Note: the PDK is modified. The flow below ran on ASAP7 with modified .lib files, in which the cells' delays, pin capacitances and power were randomly rescaled. The results are therefore not those of the original ASAP7. The other PDK files (.lef, .gds, wire RC) are unchanged.

==> config.mk <==
export PLATFORM = asap7
export DESIGN_NAME = bitwise_lu_seq
export DESIGN_NICKNAME = d
export VERILOG_FILES = /design/src/rtl/bitwise_lu_seq.sv
export SDC_FILE = /design/constraint.sdc
export NUM_CORES = 1
export LEC_CHECK = 0
export ABC_AREA = 1
export BUFFER_PORTS_ARGS = -buffer_cell BUFx2_ASAP7_75t_R
export CAP_MARGIN = 20
export CORE_MARGIN = 2
export CORE_UTILIZATION = 40
export CORNER = TC
export CTS_CLUSTER_DIAMETER = 50
export DETAILED_ROUTE_END_ITERATION = 12
export GPL_ROUTABILITY_DRIVEN = 0
export PLACE_DENSITY = 0.72
export SYNTH_ARGS = -nofsm -noshare
export SYNTH_HDL_FRONTEND = slang
export SYNTH_SLANG_ARGS = --single-unit
export TC_NLDM_LIB_FILES = /design/modified/asap7sc7p5t_AO_RVT_TT_nldm_211120.lib /design/modified/asap7sc7p5t_INVBUF_RVT_TT_nldm_220122.lib /design/modified/asap7sc7p5t_OA_RVT_TT_nldm_211120.lib /design/modified/asap7sc7p5t_SIMPLE_RVT_TT_nldm_211120.lib /design/modified/asap7sc7p5t_SEQ_RVT_TT_nldm_220123.lib
==> constraint.sdc <==
# times in ps, capacitances in fF
create_clock -name clk -period 540 [get_ports clk]
set_input_delay 54 -clock clk [delete_from_list [all_inputs] [get_ports clk]]
set_output_delay 54 -clock clk [all_outputs]
set_load 10 [all_outputs]
==> src/rtl/bitwise_lu_seq.sv <==
// Sequential bitwise logic unit: applies one of eight logic ops to WIDTH-bit operands
// CHUNK bits per cycle, with zero/parity flags. Optional popcount output via LU_POPCNT_EN.
module bitwise_lu_seq #(
  parameter int WIDTH = 64,
  parameter int CHUNK = 16
) (
  input  logic             clk,
  input  logic             rst_n,
  input  logic             in_valid,
  output logic             in_ready,
  input  logic [2:0]       op,
  input  logic [WIDTH-1:0] a,
  input  logic [WIDTH-1:0] b,
  output logic             out_valid,
  input  logic             out_ready,
  output logic [1:0]       dbg_state,
  output logic [WIDTH-1:0] y,
  output logic             zero,
  output logic             parity
`ifdef LU_POPCNT_EN
  ,
  output logic [$clog2(WIDTH+1)-1:0] popcnt
`endif
);

  localparam int NUM_CHUNKS = WIDTH / CHUNK;
  localparam int IDX_W = (NUM_CHUNKS > 1) ? $clog2(NUM_CHUNKS) : 1;
  localparam logic [IDX_W-1:0] LAST_IDX = IDX_W'(NUM_CHUNKS - 1);

  typedef enum logic [1:0] {
    IDLE = 2'd0,
    BUSY = 2'd1,
    DONE = 2'd2
  } state_t;

  // Handshakes: a transfer happens on a rising edge where valid && ready are both high;
  // valid never depends on ready, and a producer holds its data until the transfer.
  state_t           r_state;
  state_t           w_next_state;
  logic [WIDTH-1:0] r_a;
  logic [WIDTH-1:0] r_b;
  logic [2:0]       r_op;
  logic [IDX_W-1:0] r_idx;
  logic [WIDTH-1:0] r_y;
  logic             r_nz;
  logic             r_zero;
  logic             r_par;
  logic             w_accept;
  logic             w_last;
  int               w_base;
  logic [CHUNK-1:0] w_a_chunk;
  logic [CHUNK-1:0] w_b_chunk;
  logic [CHUNK-1:0] w_chunk;

  always_ff @(posedge clk) begin
    if (!rst_n) r_state <= IDLE;
    else        r_state <= w_next_state;
  end

  always_comb begin
    w_next_state = r_state;
    case (r_state)
      IDLE:    if (in_valid)  w_next_state = BUSY;
      BUSY:    if (w_last)    w_next_state = DONE;
      DONE:    if (out_ready) w_next_state = IDLE;
      default: w_next_state = IDLE;
    endcase
  end

  always_comb begin
    in_ready  = (r_state == IDLE);
    out_valid = (r_state == DONE);
    dbg_state = r_state;
  end

  assign w_accept  = (r_state == IDLE) && in_valid;
  assign w_last    = (r_idx == LAST_IDX);
  assign w_base    = int'(r_idx) * CHUNK;
  assign w_a_chunk = r_a[w_base +: CHUNK];
  assign w_b_chunk = r_b[w_base +: CHUNK];

  always_comb begin
    w_chunk = '0;
    case (r_op)
      3'b000: w_chunk = w_a_chunk & w_b_chunk;
      3'b001: w_chunk = w_a_chunk | w_b_chunk;
      3'b010: w_chunk = w_a_chunk ^ w_b_chunk;
      3'b011: w_chunk = ~(w_a_chunk & w_b_chunk);
      3'b100: w_chunk = ~(w_a_chunk | w_b_chunk);
      3'b101: w_chunk = ~(w_a_chunk ^ w_b_chunk);
      3'b110: w_chunk = w_a_chunk;
      default: w_chunk = ~w_a_chunk;
    endcase
  end

  // zero is registered only on the last chunk so it holds its value after DONE.
  always_ff @(posedge clk) begin
    if (!rst_n) begin
      r_a    <= '0;
      r_b    <= '0;
      r_op   <= '0;
      r_idx  <= '0;
      r_y    <= '0;
      r_nz   <= 1'b0;
      r_zero <= 1'b0;
      r_par  <= 1'b0;
    end else if (w_accept) begin
      r_a    <= a;
      r_b    <= b;
      r_op   <= op;
      r_idx  <= '0;
      r_y    <= '0;
      r_nz   <= 1'b0;
      r_zero <= 1'b0;
      r_par  <= 1'b0;
    end else if (r_state == BUSY) begin
      r_y[w_base +: CHUNK] <= w_chunk;
      r_nz  <= r_nz | (|w_chunk);
      r_par <= r_par ^ (^w_chunk);
      if (w_last) r_zero <= ~(r_nz | (|w_chunk));
      else        r_idx  <= r_idx + 1'b1;
    end
  end

  assign y      = r_y;
  assign zero   = r_zero;
  assign parity = r_par;

`ifdef LU_POPCNT_EN
  localparam int PC_W = $clog2(WIDTH + 1);
  logic [PC_W-1:0] r_popcnt;
  logic [PC_W-1:0] w_chunk_pc;

  always_comb begin
    w_chunk_pc = '0;
    for (int i = 0; i < CHUNK; i++) w_chunk_pc = w_chunk_pc + PC_W'(w_chunk[i]);
  end

  always_ff @(posedge clk) begin
    if (!rst_n)                 r_popcnt <= '0;
    else if (w_accept)          r_popcnt <= '0;
    else if (r_state == BUSY)   r_popcnt <= r_popcnt + w_chunk_pc;
  end

  assign popcnt = r_popcnt;
`endif

endmodule

==> asap7_excerpts/config.mk <==
# Excerpt of asap7/config.mk
# The design's config.mk overrides what is set with ?=.
export DONT_USE_CELLS          = *x1p*_ASAP7* *xp*_ASAP7*
export DONT_USE_CELLS          += SDF* ICG*
export IO_PLACER_H             ?= M4
export IO_PLACER_V             ?= M5
export PLACE_DENSITY ?= 0.60
export MIN_ROUTING_LAYER       ?= M2
export MIN_CLK_ROUTING_LAYER   ?= M4
export MAX_ROUTING_LAYER       ?= M7
==> asap7_excerpts/tech.lef <==
# Excerpt of asap7/lef/asap7_tech_1x_201209.lef
LAYER M2
  TYPE ROUTING ;
  DIRECTION HORIZONTAL ;
  WIDTH 0.018 ;
  PITCH 0.045 0.036 ;
END M2
LAYER M3
  TYPE ROUTING ;
  DIRECTION VERTICAL ;
  PITCH 0.036 ;
  WIDTH 0.018 ;
END M3
LAYER M4
  TYPE ROUTING ;
  DIRECTION HORIZONTAL ;
  PITCH 0.048 ;
  WIDTH 0.024 ;
END M4
LAYER M5
  TYPE ROUTING ;
  DIRECTION VERTICAL ;
  PITCH 0.048 ;
  WIDTH 0.024 ;
END M5
LAYER M6
  TYPE ROUTING ;
  DIRECTION HORIZONTAL ;
  PITCH 0.064 ;
  WIDTH 0.032 ;
END M6
LAYER M7
  TYPE ROUTING ;
  DIRECTION VERTICAL ;
  PITCH 0.064 ;
  WIDTH 0.032 ;
  TYPE ROUTING ;
  DIRECTION VERTICAL ;
END M7
# Excerpt of asap7/lef/asap7sc7p5t_28_R_1x_220121a.lef
SITE asap7sc7p5t
  CLASS CORE ;
  SIZE 0.054 BY 0.270 ;
END asap7sc7p5t
==> asap7_excerpts/setRC.tcl <==
# Excerpt of asap7/setRC.tcl
# kohm/um and fF/um, for estimates until the routed wires are extracted.
set_layer_rc -layer M2 -resistance 4.62311E-02 -capacitance 1.84542E-01
set_layer_rc -layer M3 -resistance 3.63251E-02 -capacitance 1.53955E-01
set_layer_rc -layer M4 -resistance 2.03083E-02 -capacitance 1.89434E-01
set_layer_rc -layer M5 -resistance 1.93005E-02 -capacitance 1.71593E-01
set_layer_rc -layer M6 -resistance 1.18619E-02 -capacitance 1.76146E-01
set_layer_rc -layer M7 -resistance 1.25311E-02 -capacitance 1.47030E-01
set_wire_rc -signal -resistance 3.23151E-02 -capacitance 1.73323E-01
set_wire_rc -clock -resistance 5.13971E-02 -capacitance 1.44549E-01
==> asap7_excerpts/modified/cells.lib <==
/* modified .lib: these are not the original PDK's values */
/* An excerpt, not the whole library; the values are the modified ones that the flow read. Cells:
   for some kinds of gate, the type with the most instances after synthesis of the first run. It
   also covers part of the worst setup path after synthesis of the first run. Some of that path's
   arcs have their delay table, with only the index points near the path's slews and loads. Where
   several tables fit an arc's edges, the slowest sets its delay; tables that set no delay on this
   path are left out. The other tables are samples, cut to their first index points. All files have
   the units and conditions of the first. Everything else is left out. */
/* /design/modified/asap7sc7p5t_AO_RVT_TT_nldm_211120.lib (modified) */
library (asap7sc7p5t_AO_RVT_TT_nldm_211120) {
  delay_model : table_lookup;
  capacitive_load_unit (1,ff);
  leakage_power_unit : "1pW";
  time_unit : "1ps";
  voltage_unit : "1V";
  input_threshold_pct_fall : 50;
  input_threshold_pct_rise : 50;
  nom_voltage : 0.7;
  output_threshold_pct_fall : 50;
  output_threshold_pct_rise : 50;
  slew_lower_threshold_pct_fall : 10;
  slew_lower_threshold_pct_rise : 10;
  slew_upper_threshold_pct_fall : 90;
  slew_upper_threshold_pct_rise : 90;
  lu_table_template (delay_template_7x7_x1) {
    variable_1 : input_net_transition;
    variable_2 : total_output_net_capacitance;
  }
  cell (AO21x1_ASAP7_75t_R) {
    area : 0.08748;
    leakage_power () {
      value : 49.7465;
    }
    pin (Y) {
      direction : output;
      function : "(A1 * A2) + (B)";
      timing () {
        related_pin : "A1";
        timing_sense : positive_unate;
        timing_type : combinational;
        cell_rise (delay_template_7x7_x1) {
          index_1 ("5, 10, 20");
          index_2 ("0.72, 1.44, 2.88");
          values ( \
            "21.7088, 25.9696, 33.7121", \
            "23.1512, 27.41, 35.1454", \
            "25.8009, 30.0642, 37.8153" \
          );
        }
      }
    }
    pin (A1) {
      direction : input;
      capacitance : 0.528224;
    }
    pin (A2) {
      direction : input;
      capacitance : 0.541519;
    }
    pin (B) {
      direction : input;
      capacitance : 0.5422;
    }
  }
}
/* /design/modified/asap7sc7p5t_INVBUF_RVT_TT_nldm_220122.lib (modified) */
library (asap7sc7p5t_INVBUF_RVT_TT_nldm_211120) {
  lu_table_template (delay_template_7x7_x1) {
    variable_1 : input_net_transition;
    variable_2 : total_output_net_capacitance;
  }
  cell (BUFx2_ASAP7_75t_R) {
    area : 0.0729;
    leakage_power () {
      value : 55.9347;
    }
    pin (Y) {
      direction : output;
      function : "A";
    }
    pin (A) {
      direction : input;
      capacitance : 0.379338;
    }
  }
  cell (BUFx6f_ASAP7_75t_R) {
    area : 0.1458;
    pin (Y) {
      direction : output;
      function : "A";
      timing () {
        related_pin : "A";
        timing_sense : positive_unate;
        timing_type : combinational;
        cell_fall (delay_template_7x7_x1) {
          index_1 ("5, 10, 20, 40");
          index_2 ("5.76, 11.52");
          values ( \
            "21.001, 25.3624", \
            "23.126, 27.4962", \
            "27.2355, 31.6062", \
            "34.3387, 38.8612" \
          );
        }
      }
    }
    pin (A) {
      direction : input;
      capacitance : 0.854038;
    }
  }
  cell (INVx1_ASAP7_75t_R) {
    area : 0.04374;
    leakage_power () {
      value : 31.2069;
    }
    pin (Y) {
      direction : output;
      function : "!A";
    }
    pin (A) {
      direction : input;
      capacitance : 0.60133;
    }
  }
  cell (INVx6_ASAP7_75t_R) {
    area : 0.11664;
    pin (Y) {
      direction : output;
      function : "!A";
      timing () {
        related_pin : "A";
        timing_sense : negative_unate;
        timing_type : combinational;
        cell_fall (delay_template_7x7_x1) {
          index_1 ("5, 10, 20");
          index_2 ("5.76, 11.52");
          values ( \
            "8.62275, 12.8004", \
            "10.9156, 14.9617", \
            "14.1967, 19.4882" \
          );
        }
      }
    }
    pin (A) {
      direction : input;
      capacitance : 3.37797;
    }
  }
}
/* /design/modified/asap7sc7p5t_OA_RVT_TT_nldm_211120.lib (modified) */
library (asap7sc7p5t_OA_RVT_TT_nldm_211120) {
  lu_table_template (delay_template_7x7_x1) {
    variable_1 : input_net_transition;
    variable_2 : total_output_net_capacitance;
  }
  power_lut_template (power_template_7x7_x1) {
    variable_1 : input_transition_time;
    variable_2 : total_output_net_capacitance;
  }
  cell (OA211x2_ASAP7_75t_R) {
    area : 0.11664;
    leakage_power () {
      value : 71.3007;
    }
    pin (Y) {
      direction : output;
      function : "(A1 * B * C) + (A2 * B * C)";
      internal_power () {
        related_pin : "C";
        when : "(!A1 * A2 * B)";
        rise_power (power_template_7x7_x1) {
          index_1 ("5, 10, 20");
          index_2 ("1.44, 2.88, 5.76");
          values ( \
            "0.191574, 0.197866, 0.205906", \
            "0.189567, 0.196001, 0.204594", \
            "0.188138, 0.194079, 0.202154" \
          );
        }
      }
    }
    pin (A1) {
      direction : input;
      capacitance : 0.47833;
    }
    pin (A2) {
      direction : input;
      capacitance : 0.50657;
    }
    pin (B) {
      direction : input;
      capacitance : 0.385936;
    }
    pin (C) {
      direction : input;
      capacitance : 0.396365;
    }
  }
  cell (OAI21x1_ASAP7_75t_R) {
    area : 0.11664;
    pin (Y) {
      direction : output;
      function : "(!A1 * !A2) + (!B)";
      timing () {
        related_pin : "A2";
        timing_sense : negative_unate;
        timing_type : combinational;
        cell_fall (delay_template_7x7_x1) {
          index_1 ("5, 10, 20");
          index_2 ("0.72, 1.44, 2.88");
          values ( \
            "7.93771, 10.0274, 14.1564", \
            "9.15038, 11.2579, 15.4091", \
            "11.1191, 13.4981, 17.8524" \
          );
        }
      }
    }
    pin (A1) {
      direction : input;
      capacitance : 1.09015;
    }
    pin (A2) {
      direction : input;
      capacitance : 0.933447;
    }
    pin (B) {
      direction : input;
      capacitance : 1.22568;
    }
  }
}
/* /design/modified/asap7sc7p5t_SIMPLE_RVT_TT_nldm_211120.lib (modified) */
library (asap7sc7p5t_SIMPLE_RVT_TT_nldm_211120) {
  lu_table_template (delay_template_7x7_x1) {
    variable_1 : input_net_transition;
    variable_2 : total_output_net_capacitance;
  }
  power_lut_template (power_template_7x7_x1) {
    variable_1 : input_transition_time;
    variable_2 : total_output_net_capacitance;
  }
  cell (AND2x4_ASAP7_75t_R) {
    area : 0.1458;
    pin (Y) {
      direction : output;
      function : "(A * B)";
      timing () {
        related_pin : "B";
        timing_sense : positive_unate;
        timing_type : combinational;
        cell_rise (delay_template_7x7_x1) {
          index_1 ("20, 40");
          index_2 ("2.88, 5.76, 11.52");
          values ( \
            "23.3771, 26.9482, 33.2286", \
            "28.2726, 31.9331, 38.3142" \
          );
        }
      }
    }
    pin (A) {
      direction : input;
      capacitance : 0.787571;
    }
    pin (B) {
      direction : input;
      capacitance : 0.759541;
    }
  }
  cell (AND3x1_ASAP7_75t_R) {
    area : 0.08748;
    leakage_power () {
      value : 44.3344;
    }
    pin (Y) {
      direction : output;
      function : "(A * B * C)";
    }
    pin (A) {
      direction : input;
      capacitance : 0.454111;
    }
    pin (B) {
      direction : input;
      capacitance : 0.425822;
    }
    pin (C) {
      direction : input;
      capacitance : 0.425263;
    }
  }
  cell (NAND2x1_ASAP7_75t_R) {
    area : 0.08748;
    leakage_power () {
      value : 63.8648;
    }
    pin (Y) {
      direction : output;
      function : "(!A) + (!B)";
      timing () {
        related_pin : "B";
        timing_sense : negative_unate;
        timing_type : combinational;
        cell_rise (delay_template_7x7_x1) {
          index_1 ("10, 20, 40");
          index_2 ("2.88, 5.76");
          values ( \
            "24.3741, 39.158", \
            "28.9939, 43.7125", \
            "38.2543, 53.5247" \
          );
        }
      }
      internal_power () {
        related_pin : "B";
        rise_power (power_template_7x7_x1) {
          index_1 ("5, 10, 20");
          index_2 ("0.72, 1.44, 2.88");
          values ( \
            "0.288904, 0.300396, 0.309704", \
            "0.277538, 0.286542, 0.296957", \
            "0.266294, 0.273145, 0.283523" \
          );
        }
      }
    }
    pin (A) {
      direction : input;
      capacitance : 0.663423;
    }
    pin (B) {
      direction : input;
      capacitance : 0.663522;
    }
  }
  cell (NOR2x1_ASAP7_75t_R) {
    area : 0.08748;
    leakage_power () {
      value : 61.5471;
    }
    pin (Y) {
      direction : output;
      function : "(!A * !B)";
    }
    pin (A) {
      direction : input;
      capacitance : 0.680925;
    }
    pin (B) {
      direction : input;
      capacitance : 0.691682;
    }
  }
  cell (NOR2x2_ASAP7_75t_R) {
    area : 0.1458;
    pin (Y) {
      direction : output;
      function : "(!A * !B)";
      timing () {
        related_pin : "A";
        timing_sense : negative_unate;
        timing_type : combinational;
        cell_fall (delay_template_7x7_x1) {
          index_1 ("5, 10");
          index_2 ("1.44, 2.88, 5.76");
          values ( \
            "10.6906, 13.7195, 19.5482", \
            "12.7462, 15.7452, 21.6235" \
          );
        }
      }
    }
    pin (A) {
      direction : input;
      capacitance : 1.31294;
    }
    pin (B) {
      direction : input;
      capacitance : 1.39456;
    }
  }
  cell (OR2x2_ASAP7_75t_R) {
    area : 0.08748;
    leakage_power () {
      value : 63.0781;
    }
    pin (Y) {
      direction : output;
      function : "(A) + (B)";
      timing () {
        related_pin : "A";
        timing_sense : positive_unate;
        timing_type : combinational;
        cell_rise (delay_template_7x7_x1) {
          index_1 ("5, 10, 20");
          index_2 ("1.44, 2.88, 5.76");
          values ( \
            "21.8674, 25.8548, 32.9877", \
            "23.9525, 27.9587, 35.0949", \
            "27.9323, 31.8868, 39.0201" \
          );
        }
      }
    }
    pin (A) {
      direction : input;
      capacitance : 0.395239;
    }
    pin (B) {
      direction : input;
      capacitance : 0.406196;
    }
  }
  cell (XOR2x2_ASAP7_75t_R) {
    area : 0.16038;
    leakage_power () {
      value : 167.506;
    }
    pin (Y) {
      direction : output;
      function : "(A * !B) + (!A * B)";
      timing () {
        related_pin : "A";
        timing_sense : negative_unate;
        timing_type : combinational;
        when : "B";
        cell_fall (delay_template_7x7_x1) {
          index_1 ("40, 80");
          index_2 ("1.44, 2.88, 5.76");
          values ( \
            "29.6234, 32.1907, 36.6623", \
            "34.1687, 36.7497, 41.1992" \
          );
        }
      }
    }
    pin (A) {
      direction : input;
      capacitance : 0.920837;
    }
    pin (B) {
      direction : input;
      capacitance : 0.972031;
    }
  }
}
/* /design/modified/asap7sc7p5t_SEQ_RVT_TT_nldm_220123.lib (modified) */
library (asap7sc7p5t_SEQ_RVT_TT_nldm_220123) {
  lu_table_template (delay_template_7x7) {
    variable_1 : input_net_transition;
    variable_2 : total_output_net_capacitance;
  }
  power_lut_template (passive_power_template_7x1) {
    variable_1 : input_transition_time;
  }
  cell (DFFHQNx1_ASAP7_75t_R) {
    area : 0.2916;
    leakage_power () {
      value : 190.682;
    }
    pin (QN) {
      direction : output;
      function : "IQN";
      timing () {
        related_pin : "CLK";
        timing_sense : non_unate;
        timing_type : rising_edge;
        cell_rise (delay_template_7x7) {
          index_1 ("5, 10");
          index_2 ("1.44, 2.88");
          values ( \
            "63.1454, 72.8278", \
            "65.2574, 74.9419" \
          );
        }
      }
    }
    pin (CLK) {
      direction : input;
      capacitance : 0.337063;
      internal_power () {
        when : "(!D * !QN)";
        fall_power (passive_power_template_7x1) {
          index_1 ("5, 10, 20");
          values ( \
            "0.568099, 0.564701, 0.558861" \
          );
        }
      }
    }
    pin (D) {
      direction : input;
      capacitance : 0.396764;
    }
    ff (IQN,IQNN) {
      clocked_on : "CLK";
      next_state : "!D";
    }
  }
}
# results with the modified .lib
The excerpt's cells in the synthesized netlist of the first run
Instances and area
  DFFHQNx1: number 202, total area 58.903 um2
  NAND2x1: number 186, total area 16.271 um2
  NOR2x1: number 162, total area 14.172 um2
  OA211x2: number 141, total area 16.446 um2
  OAI21x1: number 112, total area 13.064 um2
  INVx1: number 96, total area 4.199 um2
  BUFx2: number 67, total area 4.884 um2
  AO21x1: number 43, total area 3.762 um2
  AND3x1: number 30, total area 2.624 um2
  XOR2x2: number 19, total area 3.047 um2
  NOR2x2: number 9, total area 1.312 um2
  OR2x2: number 8, total area 0.700 um2
  BUFx6f: number 3, total area 0.437 um2
  INVx6: number 2, total area 0.233 um2
  AND2x4: number 1, total area 0.146 um2
  types not in the excerpt (17): number 214, total area 26.375 um2
  all cells: number 1295, total area 166.576 um2

Cell delays on the worst setup path before layout of the first run
Ideal clock, no wire load.
Start of the path
  path type: register to register
  clock arrival at the launching flip-flop: 0.0 ps
Arc by arc
  DFFHQNx1: pins CLK -> QN, transitions rise -> rise, input transition 0.0 ps, output load 1.66 fF, arc delay 62.5 ps, output arrival 62.5 ps
  BUFx12f: pins A -> Y, transitions rise -> rise, input transition 32.6 ps, output load 6.91 fF, arc delay 27.6 ps, output arrival 90.1 ps
  INVx6: pins A -> Y, transitions rise -> fall, input transition 12.8 ps, output load 5.03 fF, arc delay 11.3 ps, output arrival 101.4 ps
  BUFx6f: pins A -> Y, transitions fall -> fall, input transition 11.7 ps, output load 6.90 fF, arc delay 24.7 ps, output arrival 126.1 ps
  NOR2x1: pins B -> Y, transitions fall -> rise, input transition 14.6 ps, output load 0.93 fF, arc delay 14.5 ps, output arrival 140.5 ps
  OAI21x1: pins A2 -> Y, transitions rise -> fall, input transition 19.1 ps, output load 0.66 fF, arc delay 10.8 ps, output arrival 151.3 ps
  NAND2x1: pins B -> Y, transitions fall -> rise, input transition 12.8 ps, output load 4.53 fF, arc delay 34.1 ps, output arrival 185.4 ps
  XOR2x2: pins A -> Y, transitions rise -> fall, input transition 59.5 ps, output load 1.35 fF, arc delay 31.7 ps, output arrival 217.1 ps
  NOR2x1: pins B -> Y, transitions fall -> rise, input transition 10.4 ps, output load 0.80 fF, arc delay 12.4 ps, output arrival 229.5 ps
  NOR3x1: pins C -> Y, transitions rise -> fall, input transition 24.7 ps, output load 0.66 fF, arc delay 22.0 ps, output arrival 251.5 ps
  NAND2x1: pins B -> Y, transitions fall -> rise, input transition 21.7 ps, output load 3.77 fF, arc delay 34.3 ps, output arrival 285.8 ps
  XNOR2x2: pins A -> Y, transitions rise -> fall, input transition 50.8 ps, output load 0.96 fF, arc delay 37.6 ps, output arrival 323.5 ps
  XOR2x2: pins B -> Y, transitions fall -> rise, input transition 9.2 ps, output load 1.52 fF, arc delay 29.4 ps, output arrival 352.9 ps
  XOR2x1: pins B -> Y, transitions rise -> rise, input transition 11.2 ps, output load 1.69 fF, arc delay 20.5 ps, output arrival 373.4 ps
  AND2x4: pins B -> Y, transitions rise -> rise, input transition 20.1 ps, output load 1.27 fF, arc delay 21.4 ps, output arrival 394.8 ps
  NOR2x2: pins A -> Y, transitions rise -> fall, input transition 8.4 ps, output load 1.50 fF, arc delay 12.2 ps, output arrival 407.0 ps
  XOR2x1: pins A -> Y, transitions fall -> fall, input transition 14.3 ps, output load 1.39 fF, arc delay 23.2 ps, output arrival 430.2 ps
  NOR2x2: pins B -> Y, transitions fall -> rise, input transition 18.1 ps, output load 0.40 fF, arc delay 11.5 ps, output arrival 441.7 ps
End of the path
  arrival time: 441.7 ps
  data required time: 515.1 ps
  path slack: 73.4 ps

# results with the modified .lib
==> results of run 1 <==
repair_timing:
action	CTS	global route
endpoints found under the setup margin	0	2
hold endpoints to repair	132	22
hold buffers	263	22
setup buffers	0	3
resized for setup	0	11
kinds of logic (layout without fill, tap and decap cells):
kind of cell / after synthesis / after routing / share of synthesized area (%)
compound gates: 398 / 398 / 26.42
xor+xnor: 30 / 30 / 2.958
simple gates: 472 / 472 / 26.93
flops: 202 / 202 / 35.36
buf+inv: 193 / 670 / 8.324
worst register-to-register path: stages, from the launching register on:
cell,delay [ps]
DFFHQNx3,101
INVx6,24
BUFx10,42
NOR2x1,32
OAI21x1,18
NAND2x2,22
XOR2x2,31
NOR2x1,13
NOR3x1,28
NAND2x2,30
XNOR2x2,35
XOR2x2,30
XOR2x1,22
AND2x4,22
NOR2x2,13
XOR2x1,24
NOR2x2,12
synth_stat cells, drive strengths merged:
library cell / n / area, µm²
INV: 99 / 4.491
OR3: 4 / 0.3499
OAI21: 112 / 13.06
NAND3: 12 / 1.925
BUF: 94 / 9.375
NOR3: 9 / 1.443
DFFHQN: 202 / 58.90
OR2: 8 / 0.6998
NAND2: 210 / 19.77
AND2: 24 / 2.158
OA211: 141 / 16.45
AO21: 43 / 3.762
AND4: 4 / 0.4082
AOI21: 23 / 2.683
OA21: 79 / 8.063
AND3: 30 / 2.624
XOR2: 26 / 4.272
NOR2: 171 / 15.48
XNOR2: 4 / 0.6561
per-layer routing:
metal	wire length (µm)	share of wire, %	GRT usage (%)	vias to the layer above
M1	-	-	-	5217
M2	1712	40	20.07	7060
M3	1957	46	16.11	714
M4	443	10	2.647	135
M5	185	4.3	1.940	0
M6	0	0	0	0
M7	0	0	0	-
worst max path at each step:
stage	startpoint	end	slack, ps	depth (start not counted)
3_5_place_dp	r_idx[0]	parity	6	15
2_1_floorplan	r_idx[0]	parity	73	17
4_1_cts	r_idx[0]	parity	2	15
3_3_place_gp	r_idx[0]	parity	11	15
6_report	r_idx[0]	parity	20	16
5_1_grt	r_idx[0]	parity	0.7	16
where the power goes:
part           switching, W  leakage [nW]  internal [W]
logic              0.000177          69.0      0.000243
registers         0.0000204          37.7      0.000477
clock network      0.000130          3.62      0.000351
final cells by class:
class	count	area (µm²)
tap	148	4.316
multi-input combinational	900	94.10
sequential	202	58.95
timing repair buffer	524	41.06
clock buffer	43	6.444
inverter	99	4.549
fill	1966	196.0
clock inverter	4	0.2479
metrics by stage:
stage	area (µm²)	hold WS, ps	util, %	total power, W
after floorplan	166.6	62.31	-	0.0008099
after global routing	209.7	-0.01892	51.68	0.001436
final	209.7	7.519	51.68	0.001398
after CTS	207.0	2.919	51.04	0.001390
after global placement	181.2	64.93	44.66	0.0008733
after detailed placement	181.2	65.55	44.66	0.0008761
flip-flops by register name, indices dropped and copies added (netlist names):
register	count
r_a	64
r_b	64
y	64
r_op	3
dbg_state	2
r_idx	2
parity	1
r_nz	1
zero	1
==> out/summary.log, run 1 <==
[floorplanning] initial standard-cell utilization of the core 41.06%
[detailed_routing] overall routed net length 4299 µm
[clock_network] Clock transition at path regs 16 ps
[layout] NumNets Final 1890
[timing] smallest setup slack after layout 20.41 ps
[worst_setup_path] worst path buffer plus inverter count 2
[clock_network] clock latency of the later-clocked register in the worst-skew pair 114 ps
[timing] unrepaired setup endpoints after global routing no
[clock_network] Max Root-Sink Buffers 3
[clock_network] number of sinks driven by the clock tree 202
[worst_setup_path] reg-to-reg setup timing slack 20 ps
[hold_path] startpoint of the tightest hold check path op[1]
[synthesis] Mapped Nets 1430
[layout] n_diodes 0
[placement] detailed-placement wirelength estimate 3126 µm
[hold_path] class of the tightest hold or removal check primary input to register
[detailed_routing] routed wire length per instance 2.239 µm
[floorplanning] DIE WIDTH 24.41 µm
[clock_network] number of clock buffers inserted by TritonCTS 28
[placement] # port buffers 204
[timing] top achievable clock speed 1925 MHz
[global_route] via count of the first global-routing pass 11920
[worst_setup_path] count of cells along the worst register-to-register path 16
[timing] Post-Route Skew 10.47 ps
[floorplanning] area of the die 595.7 µm²
[detailed_routing] vias per std cell 6.836
[worst_setup_path] worst setup path category register to register
[worst_setup_path] largest driver fanout on the critical path 35
[synthesis] total standard cell area after synthesis 166.6 µm²
[floorplanning] Die Y 24.41 µm
[hold_path] endpoint of the worst hold-timing path r_op[1]
[worst_setup_path] kind of launch point of the worst setup path register
[global_route] all-layer global routing usage 8.368%
[global_route] wire length of the first global-routing pass 6517 µm
[worst_setup_path] critical path arrival 611 ps
[clock_network] clock root buffer BUFx4
[pwr] power per unit of standard cell area 6669 nW/µm²
[worst_setup_path] chain of cells forming the critical path INVx6, BUFx10, NOR2x1, OAI21x1, NAND2x2, XOR2x2, NOR2x1, NOR3x1, NAND2x2, XNOR2x2, XOR2x2, XOR2x1, AND2x4, NOR2x2, XOR2x1, NOR2x2
[synthesis] synthesized netlist cell count 1295
[global_route] final global-route overflow total 0
[placement] total instance count after detailed placement 1585
[worst_setup_path] WP data required 631 ps
[hold_path] worst hold stages 4
[clock_network] level count of the clock H-tree 1
[floorplanning] core area 405.7 µm²
[timing] Max Slew Vio Count 0
[detailed_routing] Routed Antenna Nets 0
[layout] final standard cell count with taps included and fillers excluded 1920
[timing] relative slew slack 36.63%
[worst_setup_path] slowest cell on the critical path DFFHQNx3
[synthesis] post-synthesis cell type count 32
[detailed_routing] Iter 0 DRT Violations 357
[synthesis] sequential-to-total area share from yosys stat 35.36%
[layout] share of final-layout standard cells stronger than drive strength 1 50.23%
[worst_setup_path] Worst Setup End Kind register
[timing] Worst Tran Pin Value 202.8 ps
[timing] final number of setup-violating endpoints 0
[floorplanning] number of top-level design ports 205
[run] number of max-cap violations 0
[pwr] maximum VDD drop 3.040 mV
[timing] portion of the clock cycle consumed by the worst path in the final layout 96.22%
[detailed_routing] DRC violation count after routing 0
[worst_setup_path] launch instance of the worst register-to-register path r_idx[0]
[timing] setup_tns 0 ps
[timing] Hold Fails Final Rpt 0
[pwr] cell leakage power 110.3 nW
[layout] most frequent cells in the layout BUFx2 (495), DFFHQNx1 (200), NAND2x1 (181)
[synthesis] number of flip-flops and latches in the synthesized netlist 202
[layout] Layout area overhead 25.86%
[timing] min Tclk post-route 519.6 ps
[worst_setup_path] destination of the worst register-to-register timing path parity
[detailed_routing] total via count after detailed routing 13130
[floorplanning] number of placement rows 74
[synthesis] Ys Warns 1
[layout] most common library cell in the layout ignoring fill and taps BUFx2
[outcome] run status finished clean
[worst_setup_path] CP delay by family, top simple AND/OR/NAND/NOR gates
[worst_setup_path] Worst path max stage delay 101 ps
[placement] pre-CTS worst setup slack 5.728 ps
[global_route] pin count of the biggest net entering global routing 134
[clock_network] CTS tree built
[synthesis] syn avg cell area 0.1286 µm²
[detailed_routing] drt first pass iters 4
Note: power is estimated with default switching activity, not from simulation.
==> inputs of run 2 (changes only) <==
--- a/config.mk
+++ b/config.mk
@@ -9,12 +9,12 @@
 export BUFFER_PORTS_ARGS = -buffer_cell BUFx2_ASAP7_75t_R
 export CAP_MARGIN = 20
 export CORE_MARGIN = 2
-export CORE_UTILIZATION = 40
+export CORE_UTILIZATION = 45
 export CORNER = TC
 export CTS_CLUSTER_DIAMETER = 50
 export DETAILED_ROUTE_END_ITERATION = 12
 export GPL_ROUTABILITY_DRIVEN = 0
-export PLACE_DENSITY = 0.72
+export PLACE_DENSITY = 0.78
 export SYNTH_ARGS = -nofsm -noshare
 export SYNTH_HDL_FRONTEND = slang
 export SYNTH_SLANG_ARGS = --single-unit
==> constraint.sdc (replaced) <==
# times in ps, capacitances in fF
create_clock -name clk -period 587 [get_ports clk]
set_input_delay 58.7 -clock clk [delete_from_list [all_inputs] [get_ports clk]]
set_output_delay 58.7 -clock clk [all_outputs]
set_load 10 [all_outputs]
# results with the modified .lib
==> out/summary.log, run 2 (same netlist as run 1, synthesis figures left out) <==
[detailed_routing] DRC violation count after routing 0 [unchanged]
[timing] min Tclk post-route 559.8 ps [+40.24 ps]
[worst_setup_path] slowest cell on the critical path DFFHQNx3
[pwr] clock network fraction of design power 34.6% [+0.2 points]
[detailed_routing] overall routed net length 4321 µm [+0.51%]
[detailed_routing] routed wire length per instance 2.300 µm [+2.7%]
[floorplanning] number of top-level design ports 205 [unchanged]
[floorplanning] core area 362.3 µm² [-11%]
[pwr] switching part of the total power 23.88% [+0.46 points]
[clock_network] clock root buffer BUFx4
[global_route] all-layer global routing usage 9.337% [+0.97 points]
[worst_setup_path] Worst Setup End Kind register
[floorplanning] initial standard-cell utilization of the core 45.98% [+4.9 points]
[clock_network] level count of the clock H-tree 1 [unchanged]
[pwr] cell leakage power 107.4 nW [-2.6%]
[clock_network] Resize count post-CTS 0 [unchanged]
[layout] Layout area overhead 23.19%
[layout] n_diodes 0 [unchanged]
[layout] share of final-layout standard cells stronger than drive strength 1 48.99% [-1.2 points]
[floorplanning] DIE WIDTH 23.24 µm [-4.8%]
[worst_setup_path] worst path buffer plus inverter count 2 [unchanged]
[timing] setup_tns 0 ps [unchanged]
[detailed_routing] total via count after detailed routing 13320 [+1.5%]
[floorplanning] Die Y 23.24 µm [-4.8%]
[floorplanning] number of placement rows 70 [-5.4%]
[worst_setup_path] Worst path max stage delay 95 ps [-6 ps]
[layout] NumNets Final 1854 [-1.9%]
[timing] Max Slew Vio Count 0 [unchanged]
[layout] Filler Cells Inserted 1719 [-13%]
[clock_network] number of sinks driven by the clock tree 202 [unchanged]
[timing] Post-Route Skew 11.07 ps [+0.5921 ps]
[placement] # port buffers 204 [unchanged]
[worst_setup_path] WP data required 681 ps [+50 ps]
[worst_setup_path] kind of launch point of the worst setup path register
[global_route] final global-route overflow total 0 [unchanged]
[timing] relative slew slack 26.50% [-10 points]
[worst_setup_path] critical path arrival 654 ps [+43 ps]
[pwr] overall power consumption 0.001261 W [-9.8%]
[run] number of max-cap violations 0 [unchanged]
[worst_setup_path] chain of cells forming the critical path BUFx6f, NOR2x1, OAI21x1, NAND2x1, XNOR2x2, INVx1, NAND2x1, NAND3x1, NOR2x2, XOR2x2, XOR2x1, XOR2x1, AND2x4, NOR2x2, XOR2x1, NOR2x2
[timing] final number of setup-violating endpoints 0 [unchanged]
[global_route] pin count of the biggest net entering global routing 134 [unchanged]
[timing] top achievable clock speed 1786 MHz [-7.2%]
[global_route] via count of the first global-routing pass 12300 [+3.2%]
[worst_setup_path] largest driver fanout on the critical path 67 [+91%]
[clock_network] Clock transition at path regs 16 ps [about the same]
[pwr] Switching Power 0.0003011 W [-8.0%]
[pwr] combinational cell fraction of total power 29.1% [-0.9 points]
[clock_network] Max Root-Sink Buffers 3 [unchanged]
[global_route] wire length of the first global-routing pass 6590 µm [+1.1%]
[placement] detailed-placement wirelength estimate 2957 µm [-5.4%]
[clock_network] CTS tree built
[hold_path] class of the tightest hold or removal check primary input to register
[worst_setup_path] worst setup path category register to register
[pwr] share of total power in sequential cells 36.3% [+0.7 points]
[clock_network] clock latency of the later-clocked register in the worst-skew pair 114 ps [about the same]
[detailed_routing] Routed Antenna Nets 0 [unchanged]
[timing] portion of the clock cycle consumed by the worst path in the final layout 95.37% [-0.85 points]
[detailed_routing] Iter 0 DRT Violations 354 [-0.84%]
[outcome] run status finished clean
[timing] Worst Tran Pin Value 235.2 ps [+32.42 ps]
[floorplanning] area of the die 540.1 µm² [-9.3%]
[clock_network] number of clock buffers inserted by TritonCTS 28 [unchanged]
[timing] Hold Fails Final Rpt 0 [unchanged]
[pwr] maximum VDD drop 2.399 mV [-21%]
[layout] most common library cell in the layout ignoring fill and taps BUFx2
[pwr] power per unit of standard cell area 6145 nW/µm² [-7.9%]
[detailed_routing] vias per std cell 7.090 [+3.7%]
[worst_setup_path] CP delay by family, top simple AND/OR/NAND/NOR gates
[detailed_routing] drt first pass iters 4 [unchanged]
[layout] most frequent cells in the layout BUFx2 (477), DFFHQNx1 (200), NAND2x1 (186)
[timing] unrepaired setup endpoints after global routing no
[pwr] internal power 0.0009597 W [-10%]
[run 2: layout make-up]
| class | count | area, µm² | area share [%] |
|---|---|---|---|
| inverter | 99 | 4.549 | 2.217 |
| sequential | 202 | 58.95 | 28.73 |
| tap | 140 | 4.082 | 1.989 |
| clock inverter | 2 | 0.1604 | 0.07816 |
| clock buffer | 48 | 6.532 | 3.183 |
| timing repair buffer | 488 | 37.12 | 18.09 |
| multi-input combinational | 900 | 93.81 | 45.72 |
[run 2: path summary, 6_finish.rpt]
| kind | start | to | slack [ps] | cells after the start |
|---|---|---|---|---|
| worst min register to register | r_nz | r_nz | 67 | 1 |
| worst max-delay path | r_idx[0] | parity | 27 | 16 |
| worst max register to register | r_idx[0] | parity | 27 | 16 |
| worst min-delay path | out_ready | dbg_state[1] | 9 | 5 |
[run 2: through the flow]
stage	setup WS (ps)	hold slack, ps	instances	area [µm²]	util, %
5_1_grt	14.35	5.553	1879	205.2	56.64
3_3_place_gp	46.37	64.41	1566	179.3	49.50
2_1_floorplan	120.4	62.94	1295	166.6	-
4_1_cts	39.40	6.126	1879	205.2	56.64
3_5_place_dp	38.49	67.20	1566	179.3	49.50
6_report	27.18	8.818	1879	205.2	56.64
[run 2: power by group through the flow]
stage               Clock [W]  Sequential (W)  Combinational, W
floorplan                   0        0.000465          0.000280
global route         0.000452        0.000458          0.000382
CTS                  0.000437        0.000457          0.000364
global placement            0        0.000469          0.000320
finish               0.000436        0.000457          0.000367
detailed placement          0        0.000469          0.000323
[run 2: metal layers]
| layer | share of wire, % | global-route usage [%] | vias up | wire (µm) |
|---|---|---|---|---|
| M7 | 0 | 0 | - | 0 |
| M5 | 4.1 | 2.167 | 0 | 176 |
| M4 | 11 | 2.787 | 158 | 470 |
| M3 | 47 | 18.59 | 877 | 2020 |
| M6 | 0 | 0 | 0 | 0 |
| M2 | 38 | 21.76 | 7138 | 1653 |
| M1 | - | - | 5149 | - |
[run 2: timing repair]
action,in CTS,in global routing
endpoints found under the hold margin,132,0
setup endpoints to repair,0,0
hold buffers,263,0
setup buffers,0,0
[run 2: worst reg2reg max path, delay by kind of cell, from the launching register on]
family,cells,stage delay (ps)
AND/OR/NAND/NOR,8,222
XOR/XNOR,5,148
flip-flops,1,95
buffers and inverters,2,66
AO/OA/AOI/OAI,1,13
==> inputs of run 3 (changes only) <==
--- a/config.mk
+++ b/config.mk
@@ -8,13 +8,15 @@
 export ABC_AREA = 1
 export BUFFER_PORTS_ARGS = -buffer_cell BUFx2_ASAP7_75t_R
 export CAP_MARGIN = 20
+export CELL_PAD_IN_SITES_DETAIL_PLACEMENT = 0
+export CELL_PAD_IN_SITES_GLOBAL_PLACEMENT = 1
 export CORE_MARGIN = 2
 export CORE_UTILIZATION = 45
 export CORNER = TC
 export CTS_CLUSTER_DIAMETER = 50
 export DETAILED_ROUTE_END_ITERATION = 12
 export GPL_ROUTABILITY_DRIVEN = 0
-export PLACE_DENSITY = 0.78
+export PLACE_DENSITY = 0.93
 export SYNTH_ARGS = -nofsm -noshare
 export SYNTH_HDL_FRONTEND = slang
 export SYNTH_SLANG_ARGS = --single-unit
# results with the modified .lib
==> out/summary.log, run 3 (same netlist as run 1, synthesis figures left out) <==
[worst_setup_path] WP data required 680 ps [about the same]
[global_route] via count of the first global-routing pass 12280 [-0.17%]
[global_route] final global-route overflow total 0 [unchanged]
[timing] setup_tns 0 ps [unchanged]
[pwr] maximum VDD drop 1.889 mV [-21%]
[worst_setup_path] start point of the critical path r_idx[0]
[worst_setup_path] critical path arrival 662 ps [+8 ps]
[clock_network] clock latency of the later-clocked register in the worst-skew pair 112 ps [-2 ps]
[floorplanning] DIE WIDTH 23.24 µm [unchanged]
[layout] most frequent cells in the layout BUFx2 (472), DFFHQNx1 (200), NAND2x1 (186)
[clock_network] number of setup buffers added after CTS 0 [unchanged]
[timing] min Tclk post-route 568.7 ps [+8.829 ps]
[placement] # port buffers 204 [unchanged]
[clock_network] number of clock buffers inserted by TritonCTS 28 [unchanged]
[pwr] power per unit of standard cell area 6113 nW/µm² [-0.51%]
[worst_setup_path] Worst Setup End Kind register
[timing] top achievable clock speed 1759 MHz [-1.6%]
[timing] Hold Fails Final Rpt 0 [unchanged]
[hold_path] startpoint of the tightest hold check path out_ready
[floorplanning] area of the die 540.1 µm² [unchanged]
[clock_network] CTS tree built
[clock_network] clock root buffer BUFx4
[timing] final number of setup-violating endpoints 0 [unchanged]
[detailed_routing] routed wire length per instance 2.240 µm [-2.6%]
[timing] relative slew slack 13.30% [-13 points]
[worst_setup_path] launch instance of the worst register-to-register path r_idx[0]
[global_route] all-layer global routing usage 9.149% [-0.19 points]
[detailed_routing] DRC violation count after routing 0 [unchanged]
[timing] smallest setup slack after layout 18.35 ps [-8.829 ps]
[hold_path] class of the tightest hold or removal check primary input to register
[placement] detailed-placement wirelength estimate 2944 µm [-0.47%]
[clock_network] number of sinks driven by the clock tree 202 [unchanged]
[layout] n_diodes 0 [unchanged]
[layout] most common library cell in the layout ignoring fill and taps BUFx2
[floorplanning] number of top-level design ports 205 [unchanged]
[floorplanning] number of placement rows 70 [unchanged]
[placement] total instance count after detailed placement 1563 [-0.19%]
[detailed_routing] total via count after detailed routing 13170 [-1.1%]
[run] number of max-cap violations 0 [unchanged]
[timing] portion of the clock cycle consumed by the worst path in the final layout 96.87% [+1.5 points]
[floorplanning] initial standard-cell utilization of the core 45.98% [unchanged]
[worst_setup_path] slowest cell on the critical path DFFHQNx3
[detailed_routing] drt first pass iters 4 [unchanged]
[worst_setup_path] largest driver fanout on the critical path 67 [unchanged]
[detailed_routing] overall routed net length 4197 µm [-2.9%]
[layout] final standard cell count with taps included and fillers excluded 1874 [-0.27%]
[clock_network] Max Root-Sink Buffers 3 [unchanged]
[global_route] pin count of the biggest net entering global routing 118 [-12%]
[worst_setup_path] worst setup path category register to register
[pwr] overall power consumption 0.001251 W [-0.78%]
[pwr] cell leakage power 107.0 nW [-0.41%]
[timing] Max Slew Vio Count 0 [unchanged]
[floorplanning] core area 362.3 µm² [unchanged]
[clock_network] Resize count post-CTS 0 [unchanged]
[layout] Filler Cells Inserted 1768 [+2.9%]
[placement] pre-CTS worst setup slack 34.56 ps [-3.928 ps]
[worst_setup_path] chain of cells forming the critical path BUFx6f, NOR2x1, OAI21x1, NAND2x1, XNOR2x2, INVx1, NAND2x1, NAND3x1, NOR2x2, XOR2x2, XOR2x1, XOR2x1, AND2x4, NOR2x2, XOR2x1, NOR2x2
[outcome] run status finished clean
[detailed_routing] Routed Antenna Nets 0 [unchanged]
[clock_network] level count of the clock H-tree 1 [unchanged]
[layout] Layout area overhead 22.85%
[timing] unrepaired setup endpoints after global routing no
[detailed_routing] vias per std cell 7.030 [-0.85%]
[layout] share of final-layout standard cells stronger than drive strength 1 48.85% [-0.15 points]
[clock_network] Clock transition at path regs 16 ps [about the same]
[worst_setup_path] kind of launch point of the worst setup path register
[timing] Post-Route Skew 7.385 ps [-3.682 ps]
[detailed_routing] Iter 0 DRT Violations 286 [-19%]
[placement] Placement Cell Area 178.9 µm² [-0.24%]
[layout] final cell area excluding filler cells 204.6 µm² [-0.27%]
[worst_setup_path] Worst path max stage delay 96 ps [about the same]
[layout] NumNets Final 1851 [-0.16%]
[global_route] wire length of the first global-routing pass 6448 µm [-2.2%]
[timing] Worst Tran Pin Value 277.4 ps [+42.25 ps]
[floorplanning] Die Y 23.24 µm [unchanged]
[run 3: changes by cell type in the layout (fill, tap and decap cells not counted)]
cell | previous run | this run
BUFx8 | 25 | 26
BUFx2 | 477 | 472
INVx2 | 3 | 6
INVx5 | 1 | 0
BUFx6f | 21 | 18
[run 3: through the flow]
stage          hold slack, ps  utilization, %
2_1_floorplan           62.94               -
3_3_place_gp            65.20           49.38
3_5_place_dp            66.34           49.38
4_1_cts                 3.869           56.48
5_1_grt                 1.114           56.48
6_report                7.933           56.48
[run 3: area by class of cell]
class / instances / area, µm² / share of cell area, %
clock inverter: 4 / 0.2333 / 0.1140
multi-input combinational: 900 / 93.81 / 45.84
clock buffer: 44 / 6.342 / 3.099
inverter: 99 / 4.549 / 2.223
tap: 140 / 4.082 / 1.995
sequential: 202 / 58.95 / 28.80
timing repair buffer: 485 / 36.68 / 17.93
[run 3: final timing paths]
| check | cells after the start | slack (ps) | endpoint |
|---|---|---|---|
| setup reg to reg | 16 | 18 | parity |
| hold / removal | 5 | 8 | dbg_state[1] |
| setup / recovery | 16 | 18 | parity |
| hold reg to reg | 1 | 67 | r_nz |
[run 3: routing by layer]
metal / routed length (µm) / up-vias / global-route usage, %
M1: - / 5142 / -
M2: 1624 / 7080 / 21.12
M3: 1936 / 812 / 18.01
M4: 451 / 140 / 2.859
M5: 186 / 0 / 2.486
M6: 0 / 0 / 0
M7: 0 / - / 0
[run 3: repair_timing]
item / in CTS / in global routing
endpoints found under the setup margin: 0 / 0
hold buffers: 263 / 0
hold endpoints to repair: 132 / 0
[run 3: report_power, final]
part / leakage [nW] / internal, W / total (W) / switching, W
Clock: 3.49 / 0.000312 / 0.000430 / 0.000118
Combinational: 65.8 / 0.000203 / 0.000364 / 0.000161
Sequential: 37.7 / 0.000439 / 0.000457 / 0.0000178
Total: 107 / 0.000954 / 0.00125 / 0.000297
[run 3: critical path, delay by kind of cell (launching register included)]
family	cells	cell delay [ps]
AOI/OAI and AO/OA	1	13
DFF	1	96
buffers and inverters	2	63
xor gates and xnor gates	5	146
and+or+nand+nor	8	200
